### config.mk
export PLATFORM = ihp-sg13g2
export DESIGN_NAME = cache_way_ctrl_flat
export DESIGN_NICKNAME = d
export VERILOG_FILES = /design/src/rtl/cache_way_ctrl_if.sv /design/src/rtl/cache_way_ctrl.sv /design/src/flat_wrapper.sv
export SDC_FILE = /design/constraint.sdc
export NUM_CORES = 2
export LEC_CHECK = 0
export BUFFER_PORTS_ARGS = -buffer_cell sg13g2_buf_2
export CORE_MARGIN = 20
export CORE_UTILIZATION = 63
export CTS_CLUSTER_SIZE = 5
export DETAILED_ROUTE_END_ITERATION = 16
export PLACE_DENSITY = 0.83
export SYNTH_ARGS = -nofsm -noshare
export SYNTH_HDL_FRONTEND = slang
export SYNTH_SLANG_ARGS = --single-unit
### constraint.sdc
create_clock -name clk -period 4.55 [get_ports clk]
set_input_delay 0.2275 -clock clk [delete_from_list [all_inputs] [get_ports clk]]
set_output_delay 0.2275 -clock clk [all_outputs]
set_load 0.05 [all_outputs]
### src/rtl/cache_way_ctrl_if.sv
// Request/response bundle for cache_way_ctrl.
// master: requester (drives req_*, observes req_ready and resp_*).
// slave : controller (drives req_ready and resp_*).
interface cache_way_ctrl_if #(
  parameter int unsigned TAG_W = 12,
  parameter int unsigned IDX_W = 4,
  parameter int unsigned WAY_W = 3
);
  logic             req_valid;
  logic             req_ready;
  logic [3:0]       req_op;
  logic [TAG_W-1:0] req_tag;
  logic [IDX_W-1:0] req_index;
  logic             resp_valid;
  logic             resp_hit;
  logic [WAY_W-1:0] resp_way;
  logic [1:0]       resp_mesi;
  logic             resp_wb;
  logic [TAG_W-1:0] resp_wb_tag;

  modport master (
    output req_valid, req_op, req_tag, req_index,
    input  req_ready, resp_valid, resp_hit, resp_way, resp_mesi, resp_wb, resp_wb_tag
  );

  modport slave (
    input  req_valid, req_op, req_tag, req_index,
    output req_ready, resp_valid, resp_hit, resp_way, resp_mesi, resp_wb, resp_wb_tag
  );
endinterface

### src/rtl/cache_way_ctrl.sv
// Set-associative tag/MESI/LRU-age controller owning the arrays of every set.
// Ports: clk, rst (synchronous, active high), bus (cache_way_ctrl_if.slave):
//   req_valid/req_ready/req_op/req_tag/req_index in, resp_valid strobe plus held
//   resp_hit/resp_way/resp_mesi/resp_wb/resp_wb_tag out.
// Request accepted in IDLE -> LOOK (lookup) -> RESP (write-back + strobe).
module cache_way_ctrl #(
  parameter int unsigned WAYS  = 8,
  parameter int unsigned SETS  = 16,
  parameter int unsigned TAG_W = 12,
  parameter int unsigned IDX_W = $clog2(SETS),
  parameter int unsigned WAY_W = $clog2(WAYS)
) (
  input logic             clk,
  input logic             rst,
  cache_way_ctrl_if.slave bus
);
  localparam logic [3:0] OpRead = 4'd0, OpWrite = 4'd1, OpIfetch = 4'd2, OpInval = 4'd3;
  localparam logic [3:0] OpSnoop = 4'd4, OpClear = 4'd8, OpNop = 4'd9;
  localparam logic [1:0] MesiI = 2'd0, MesiS = 2'd1, MesiE = 2'd2, MesiM = 2'd3;

  typedef enum logic [1:0] {StClear, StIdle, StLook, StResp} state_e;

  logic [TAG_W-1:0] tag_mem_q  [SETS][WAYS];
  logic [1:0]       mesi_mem_q [SETS][WAYS];
  logic [WAY_W-1:0] age_mem_q  [SETS][WAYS];

  state_e           state_q, state_d;
  logic [IDX_W-1:0] clr_idx_q, clr_idx_d;
  logic [3:0]       op_q, op_d;
  logic [TAG_W-1:0] rtag_q, rtag_d;
  logic [IDX_W-1:0] idx_q, idx_d;
  logic             lk_hit_q, lk_hit_d;
  logic [WAY_W-1:0] lk_way_q, lk_way_d;
  logic             resp_valid_q, resp_valid_d, resp_hit_q, resp_hit_d;
  logic [WAY_W-1:0] resp_way_q, resp_way_d;
  logic [1:0]       resp_mesi_q, resp_mesi_d;
  logic             resp_wb_q, resp_wb_d;
  logic [TAG_W-1:0] resp_wb_tag_q, resp_wb_tag_d;

  // Lookup on the captured set: lowest matching way wins, victim prefers lowest invalid.
  logic             hit, inv_found;
  logic [WAY_W-1:0] hit_way, inv_way, lru_way, victim;
  always_comb begin
    hit = 1'b0; hit_way = '0; inv_found = 1'b0; inv_way = '0; lru_way = '0;
    for (int w = int'(WAYS) - 1; w >= 0; w--) begin
      if (tag_mem_q[idx_q][w] == rtag_q && mesi_mem_q[idx_q][w] != MesiI) begin
        hit = 1'b1;
        hit_way = WAY_W'(w);
      end
      if (mesi_mem_q[idx_q][w] == MesiI) begin
        inv_found = 1'b1;
        inv_way = WAY_W'(w);
      end
      if (age_mem_q[idx_q][w] == WAY_W'(WAYS - 1)) lru_way = WAY_W'(w);
    end
    victim = inv_found ? inv_way : lru_way;
  end

  // The update logic is shared: in LOOK it feeds the response registers from the
  // live lookup, in RESP it produces the write-back from the registered lookup.
  // The set cannot change in between, so both evaluations agree.
  logic             sel_hit;
  logic [WAY_W-1:0] sel_way, acc_age;
  assign sel_hit = (state_q == StLook) ? hit : lk_hit_q;
  assign sel_way = (state_q == StLook) ? (hit ? hit_way : victim) : lk_way_q;

  logic [TAG_W-1:0] upd_tag  [WAYS];
  logic [1:0]       upd_mesi [WAYS];
  logic [WAY_W-1:0] upd_age  [WAYS];
  logic             res_hit, res_wb;
  logic [WAY_W-1:0] res_way;
  logic [1:0]       res_mesi;
  logic [TAG_W-1:0] res_wb_tag;
  always_comb begin
    for (int w = 0; w < int'(WAYS); w++) begin
      upd_tag[w]  = tag_mem_q[idx_q][w];
      upd_mesi[w] = mesi_mem_q[idx_q][w];
      upd_age[w]  = age_mem_q[idx_q][w];
    end
    acc_age    = age_mem_q[idx_q][sel_way];
    res_hit    = sel_hit;
    res_way    = sel_way;
    res_mesi   = mesi_mem_q[idx_q][sel_way];
    res_wb     = 1'b0;
    res_wb_tag = '0;
    case (op_q)
      OpRead, OpWrite, OpIfetch: begin
        for (int w = 0; w < int'(WAYS); w++) begin
          if (age_mem_q[idx_q][w] < acc_age) upd_age[w] = age_mem_q[idx_q][w] + WAY_W'(1);
        end
        upd_age[sel_way] = '0;
        if (!sel_hit) begin
          upd_tag[sel_way] = rtag_q;
          upd_mesi[sel_way] = MesiE;
          if (mesi_mem_q[idx_q][sel_way] == MesiM) begin
            res_wb     = 1'b1;
            res_wb_tag = tag_mem_q[idx_q][sel_way];
          end
        end
        if (op_q == OpWrite) upd_mesi[sel_way] = MesiM;
        res_mesi = upd_mesi[sel_way];
      end
      OpInval, OpSnoop: begin
        if (sel_hit) begin
          upd_mesi[sel_way] = (op_q == OpInval) ? MesiI : MesiS;
          res_mesi = upd_mesi[sel_way];
        end else begin
          res_way  = '0;
          res_mesi = MesiI;
        end
      end
      default: begin
        if (!sel_hit) begin
          res_way  = '0;
          res_mesi = MesiI;
        end
      end
    endcase
  end

  // Single write port: the clear sweep or the RESP write-back.
  logic             mem_we;
  logic [IDX_W-1:0] wr_idx;
  logic [TAG_W-1:0] wr_tag  [WAYS];
  logic [1:0]       wr_mesi [WAYS];
  logic [WAY_W-1:0] wr_age  [WAYS];
  always_comb begin
    mem_we = 1'b0;
    wr_idx = idx_q;
    for (int w = 0; w < int'(WAYS); w++) begin
      wr_tag[w]  = upd_tag[w];
      wr_mesi[w] = upd_mesi[w];
      wr_age[w]  = upd_age[w];
    end
    if (state_q == StClear) begin
      mem_we = 1'b1;
      wr_idx = clr_idx_q;
      for (int w = 0; w < int'(WAYS); w++) begin
        wr_tag[w]  = '0;
        wr_mesi[w] = MesiI;
        wr_age[w]  = WAY_W'(w);
      end
    end else if (state_q == StResp && op_q != OpNop) begin
      mem_we = 1'b1;
    end
  end

  always_ff @(posedge clk) begin
    if (mem_we) begin
      tag_mem_q[wr_idx]  <= wr_tag;
      mesi_mem_q[wr_idx] <= wr_mesi;
      age_mem_q[wr_idx]  <= wr_age;
    end
  end

  always_comb begin
    state_d       = state_q;
    clr_idx_d     = clr_idx_q;
    op_d          = op_q;
    rtag_d        = rtag_q;
    idx_d         = idx_q;
    lk_hit_d      = lk_hit_q;
    lk_way_d      = lk_way_q;
    resp_valid_d  = 1'b0;
    resp_hit_d    = resp_hit_q;
    resp_way_d    = resp_way_q;
    resp_mesi_d   = resp_mesi_q;
    resp_wb_d     = resp_wb_q;
    resp_wb_tag_d = resp_wb_tag_q;
    unique case (state_q)
      StClear: begin
        if (clr_idx_q == IDX_W'(SETS - 1)) begin
          state_d   = StIdle;
          clr_idx_d = '0;
        end else begin
          clr_idx_d = clr_idx_q + IDX_W'(1);
        end
      end
      StIdle: begin
        if (bus.req_valid) begin
          op_d   = bus.req_op;
          rtag_d = bus.req_tag;
          idx_d  = bus.req_index;
          if (bus.req_op == OpClear) begin
            state_d   = StClear;
            clr_idx_d = '0;
          end else if (bus.req_op == OpNop) begin
            state_d       = StResp;
            resp_valid_d  = 1'b1;
            resp_hit_d    = 1'b0;
            resp_way_d    = '0;
            resp_mesi_d   = MesiI;
            resp_wb_d     = 1'b0;
            resp_wb_tag_d = '0;
          end else begin
            state_d = StLook;
          end
        end
      end
      StLook: begin
        lk_hit_d      = hit;
        lk_way_d      = sel_way;
        resp_valid_d  = 1'b1;
        resp_hit_d    = res_hit;
        resp_way_d    = res_way;
        resp_mesi_d   = res_mesi;
        resp_wb_d     = res_wb;
        resp_wb_tag_d = res_wb_tag;
        state_d       = StResp;
      end
      StResp: state_d = StIdle;
    endcase
  end

  always_ff @(posedge clk) begin
    if (rst) begin
      state_q       <= StClear;
      clr_idx_q     <= '0;
      op_q          <= '0;
      rtag_q        <= '0;
      idx_q         <= '0;
      lk_hit_q      <= 1'b0;
      lk_way_q      <= '0;
      resp_valid_q  <= 1'b0;
      resp_hit_q    <= 1'b0;
      resp_way_q    <= '0;
      resp_mesi_q   <= '0;
      resp_wb_q     <= 1'b0;
      resp_wb_tag_q <= '0;
    end else begin
      state_q       <= state_d;
      clr_idx_q     <= clr_idx_d;
      op_q          <= op_d;
      rtag_q        <= rtag_d;
      idx_q         <= idx_d;
      lk_hit_q      <= lk_hit_d;
      lk_way_q      <= lk_way_d;
      resp_valid_q  <= resp_valid_d;
      resp_hit_q    <= resp_hit_d;
      resp_way_q    <= resp_way_d;
      resp_mesi_q   <= resp_mesi_d;
      resp_wb_q     <= resp_wb_d;
      resp_wb_tag_q <= resp_wb_tag_d;
    end
  end

  assign bus.req_ready   = (state_q == StIdle);
  assign bus.resp_valid  = resp_valid_q;
  assign bus.resp_hit    = resp_hit_q;
  assign bus.resp_way    = resp_way_q;
  assign bus.resp_mesi   = resp_mesi_q;
  assign bus.resp_wb     = resp_wb_q;
  assign bus.resp_wb_tag = resp_wb_tag_q;
endmodule

### src/flat_wrapper.sv
// flat-port wrapper written by rule: the top's interface ports become plain ports
module cache_way_ctrl_flat 
#(
  parameter int unsigned WAYS  = 8,
  parameter int unsigned SETS  = 16,
  parameter int unsigned TAG_W = 12,
  parameter int unsigned IDX_W = $clog2(SETS),
  parameter int unsigned WAY_W = $clog2(WAYS)
)
  (clk, rst, bus_req_valid, bus_req_op, bus_req_tag, bus_req_index, bus_req_ready, bus_resp_valid, bus_resp_hit, bus_resp_way, bus_resp_mesi, bus_resp_wb, bus_resp_wb_tag);
  cache_way_ctrl_if #(.TAG_W(TAG_W), .IDX_W(IDX_W), .WAY_W(WAY_W)) bus_i ();
  input logic clk;
  input logic rst;
  input wire logic [$bits(bus_i.req_valid)-1:0] bus_req_valid;
  input wire logic [$bits(bus_i.req_op)-1:0] bus_req_op;
  input wire logic [$bits(bus_i.req_tag)-1:0] bus_req_tag;
  input wire logic [$bits(bus_i.req_index)-1:0] bus_req_index;
  output wire logic [$bits(bus_i.req_ready)-1:0] bus_req_ready;
  output wire logic [$bits(bus_i.resp_valid)-1:0] bus_resp_valid;
  output wire logic [$bits(bus_i.resp_hit)-1:0] bus_resp_hit;
  output wire logic [$bits(bus_i.resp_way)-1:0] bus_resp_way;
  output wire logic [$bits(bus_i.resp_mesi)-1:0] bus_resp_mesi;
  output wire logic [$bits(bus_i.resp_wb)-1:0] bus_resp_wb;
  output wire logic [$bits(bus_i.resp_wb_tag)-1:0] bus_resp_wb_tag;
  assign bus_i.req_valid = bus_req_valid;
  assign bus_i.req_op = bus_req_op;
  assign bus_i.req_tag = bus_req_tag;
  assign bus_i.req_index = bus_req_index;
  assign bus_req_ready = bus_i.req_ready;
  assign bus_resp_valid = bus_i.resp_valid;
  assign bus_resp_hit = bus_i.resp_hit;
  assign bus_resp_way = bus_i.resp_way;
  assign bus_resp_mesi = bus_i.resp_mesi;
  assign bus_resp_wb = bus_i.resp_wb;
  assign bus_resp_wb_tag = bus_i.resp_wb_tag;
  cache_way_ctrl #(.WAYS(WAYS), .SETS(SETS), .TAG_W(TAG_W), .IDX_W(IDX_W), .WAY_W(WAY_W)) u_core (.clk(clk), .rst(rst), .bus(bus_i));
endmodule
# Word level (Yosys, flattened, before mapping)
# Memories as Yosys holds them, arrays and structs flattened. A register that Yosys moved wholly into a read port is not among the register bits.
# Cells that the tools add are included.
# Widths: inputs -> output; s select.
[totals]
memories = 3
input_bits = 23
regBits = 50
out_inout_bits = 21
ramBits = 2176
[classes]
reduce_logical = 36
bitwise_logic = 7
eq_ne = 33
n_addsub = 9
mux = 148
n_lt_le_gt_ge = 10
[mem_list]
columns = ["memory", "words", "width", "rd", "rd_ports_with_merged_regs", "wr", "line", "source"]
rows = [
  ["u_core.tag_mem_q", 16, 96, 1, 1, 1, "cache_way_ctrl.sv:23", "logic [TAG_W-1:0] tag_mem_q [SETS][WAYS];"],
  ["u_core.age_mem_q", 16, 24, 1, 1, 1, "cache_way_ctrl.sv:25", "logic [WAY_W-1:0] age_mem_q [SETS][WAYS];"],
  ["u_core.mesi_mem_q", 16, 16, 1, 1, 1, "cache_way_ctrl.sv:24", "logic [1:0] mesi_mem_q [SETS][WAYS];"],
]
[op_table]
columns = ["op", "n"]
rows = [
  ["$mux 96", 3],
  ["$mux 3", 51],
  ["$mux 12", 9],
  ["$bwmux 96", 1],
  ["$eq 12x12->1", 8],
  ["$mux 16", 6],
  ["$mux 24", 2],
  ["$mux 4", 10],
  ["$bmux 12 s3", 1],
  ["$demux 12 s3", 1],
  ["$mux 1", 32],
  ["$pmux 16 s2", 1],
  ["$mux 2", 15],
  ["$add 3x1->3 const B", 8],
  ["$and 24x24->24", 1],
  ["$eq 3x3->1 const B", 8],
  ["$lt 3x3->1", 8],
  ["$not 24->24", 1],
  ["$pmux 12 s2", 1],
  ["$reduce_bool 2->1", 10],
  ["$bmux 2 s3", 3],
  ["$logic_not 2->1", 9],
  ["$bwmux 16", 1],
  ["$or 16x16->16", 1],
  ["other kinds (31)", 52],
]

# Depth between registers and ports, before layout
[logic_depth]
ltp_word = 29
depth_mapped = 32

# Least setup slack after synthesis
# No wires, ideal clock.
[synth_timing]
kind = "flip-flop to flip-flop"
from = "reg (tool-made name)"
to = "mem u_core.age_mem_q[0][6] in the netlist's numbering"
required_ns = 4.424
path_buffers = 13
setup_time_ns = 0.126
slack_ns = 1.088
stages_incl_launch_ff = 29
period_less_slack_ns = 3.462
arrival_ns = 3.336
path_cell_list = "dfrbpq_1 buf_16 buf_16 buf_16 buf_8 buf_8 mux4_1 a22oi_1 nand2_1 xnor2_1 and4_1 a22oi_1 buf_4 nand4_1 buf_4 or2_2 buf_8 o21ai_1 buf_8 buf_16 nand4_1 a221oi_1 buf_8 nor3_1 or4_1 a221oi_1 buf_8 buf_8 a21oi_2"
[synth_lines]
columns = ["element", "line"]
rows = [
  ["to (decl)", "cache_way_ctrl.sv:25"],
]

==> impl_metrics.toml <==
[finish]
fin_area_mm2 = 0.2476
post_route_cells_drive_above_1_share_pct = 8.124
nNetsFinal = 14090
utilization_pct = 76.52
areaGrowthSynthToFinish_pct = 20.59

[cts]
htreeDepth = 6
clock_latency_ns = 0.50
clkSlewWorstSetupHoldPaths_ns = 0.02
ctsLongestPathBuffers = 4
cts_buffers = 527
cts_tree = "done"
root_buffer = "buf_16"
cts.sinks = 2230

[global_routing]
grt_max_degree = 17
track_usage_pct = 18.23
grt_pass1_wl_um = 793600
antenna_found_initial = 0
grt_pass1_vias = 95710
overflow = 0

[placement]
dp_hpwl_um = 371900
gp_congestion = 0.6302
port_buffers = 43
place_area_mm2 = 0.2221

[synth]
synth_cell_types = 42
postSynthCellCount = 10730
synth-seq-cells = 2230
synth.area.top_cells = "dfrbpq_1 (53%), mux4_1 (9.8%), o21ai_1 (9.8%), nand2_1 (8.6%), mux2_1 (3.4%)"
synth_common_cells = "nand2_1 (2438), dfrbpq_1 (2230), o21ai_1 (2209), buf_1 (700), mux4_1 (528)"
synth_area_leader_cell = "dfrbpq_1"
synth.top_cell.area_share_pct = 53.20
netlist_area_mm2 = 0.2053
yosysSeqAreaShare_pct = 53.20
avgSynthCellArea_um2 = 19.13
synth_warnings = 1
synth.most_common_cell = "nand2_1"
ys.flop_type = "dfrbpq_1"

[floorplan]
row_count = 150
start_util_pct = 63.45
io_pins = 44
core-area_mm2 = 0.3236
die_x_um = 610.9
floorplan.die_area_mm2 = 0.3732
n_tap_cell = 0
die_y_um = 610.9

[critical_path]
cp_slowest_cell = "a221oi_1"
slowest_delay_ns = 0.33
crit_path_end_kind = "register"
arrival_ns = 4.82
crit_top_cell = "buf_8"
critPathLaunchType = "register"
crit_required_ns = 4.87
crit_fanout = 8
crit_type = "register to register"

[status]
outcome = "complete, but fails checks"
violations = "max-fanout violations"

[timing]
post-route-period-util_pct = 98.81
drv_fanout = 1
hold_viol_final = 0
final-setup-viol-count = 0
max_clock_freq_ghz = 0.2224
slew_viol_final = 0
slew_headroom_pct = 61.28
worst_pin_slew_ns = 0.9709
whs_ns = 0.1119
clock-skew-final_ns = 0.05227
fin_crit_ns = 4.496

[routing]
wire_per_inst_um = 39.73
vias_per_cell = 7.216
ant_nets = 0
wl_um = 559000
first_pass_iters = 6
num_vias = 101500
drtIter0Drc = 11580
drc = 0

[pwr]
peakVddDrop_mv = 7.925
power.density_mw_per_mm2 = 212.0
p_leak_uw = 6.887

[hold_path]
hp-class = "primary input to register"

[job]
maxCapViolCount = 0
[worst max-delay path, delay by kind of cell (launching register included)]
family | cells | cell delay (ns)
xor gates and xnor gates | 1 | 0.12
DFF | 1 | 0.21
AOI/OAI and AO/OA | 6 | 0.97
buffers and inverters | 11 | 1.42
muxes | 2 | 0.53
and+or+nand+nor | 7 | 1.06
[kinds of logic after synthesis]
logic type / count (synthesis) / synth area share [%]
xor gates and xnor gates: 106 / 0.7493
DFF: 2230 / 53.20
buffers and inverters: 1392 / 7.487
muxes: 920 / 13.26
AOI/OAI and AO/OA: 2749 / 12.67
other: 1 / 0.003535
and+or+nand+nor: 3335 / 12.62
[final cells by class]
| cell class | count | area, um2 |
|---|---|---|
| Multi-Input combinational cell | 7110 | 80900 |
| Timing Repair Buffer | 1864 | 16670 |
| Clock buffer | 529 | 24000 |
| Tie cell | 2230 | 16180 |
| Inverter | 107 | 596.9 |
| Sequential cell | 2230 | 109200 |
| Fill cell | 11270 | 75990 |
| Antenna cell | 1 | 5.443 |
[path summary, 6_finish.rpt]
check / startpoint / end / slack [ns] / depth (start not counted)
setup reg to reg: register / u_core.age_mem_q[5][18] / 0.05 / 27
hold / removal: bus_req_valid / u_core.state_q[0] / 0.11 / 4
hold reg to reg: u_core.tag_mem_q[4][78] / u_core.tag_mem_q[4][78] / 0.28 / 2
setup / recovery: register / u_core.age_mem_q[5][18] / 0.05 / 27
[where the power goes]
group	internal, uW	switching [uW]
logic	277	828
clock network	16800	7390
registers	27000	140
[state kept, by name, indices dropped and copies added (netlist names), named ones only]
name and flops:
u_core.age_mem_q 384, u_core.bus.resp_hit 1, u_core.bus.resp_mesi 2, u_core.bus.resp_valid 1, u_core.bus.resp_way 3, u_core.bus.resp_wb 1
u_core.bus.resp_wb_tag 12, u_core.clr_idx_q 4, u_core.idx_q 4, u_core.lk_hit_q 1, u_core.lk_way_q 3, u_core.mesi_mem_q 256
u_core.op_q 4, u_core.rtag_q 12, u_core.state_q 2, u_core.tag_mem_q 1536
[cells in the final DEF, fill, tap and decap left out, types with 99 or more instances in the layout]
cell / netlist / layout
tiehi: 1 / 2230
mux2_1: 389 / 382
xnor2_1: 102 / 102
buf_16: 42 / 530
mux4_1: 528 / 528
nor2_1: 297 / 294
dfrbpq_1: 2230 / 2229
inv_1: 105 / 105
buf_4: 225 / 124
and2_1: 106 / 99
buf_1: 700 / 1326
o21ai_1: 2209 / 2209
nand2_1: 2438 / 2430
buf_2: 205 / 303
a22oi_1: 182 / 182
a21oi_1: 193 / 187
[stage by stage]
| step | setup TNS [ns] | instances | total power [uW] | setup WS [ns] |
|---|---|---|---|---|
| 3_3_place_gp | -30.73 | 13460 | 28210 | -0.2527 |
| 3_5_place_dp | -53.89 | 13460 | 28260 | -0.3330 |
| 6_report | 0 | 14070 | 52500 | 0.05397 |
| 2_1_floorplan | 0 | 12960 | 27950 | 1.088 |
| 5_1_grt | -4.262 | 14070 | 53180 | -0.09781 |
| 4_1_cts | 0 | 14030 | 52080 | 0.003946 |
[repair_timing]
action / in CTS / in global routing
hold buffers: 19 / 0
pin swaps: 8 / 25
endpoints found under the hold margin: 24 / 0
gates resized for setup: 19 / 101
setup buffers: 15 / 45
setup endpoints to repair: 1304 / 1043
[metal layers]
metal	wire, um	global-route usage (%)	vias to the layer above
Metal5	5437	0.3283	-
Metal1	-	-	44040
Metal4	76810	3.906	458
Metal2	254400	44.01	48370
Metal3	222400	26.61	8665
Note: power is estimated with default switching activity, not from simulation.
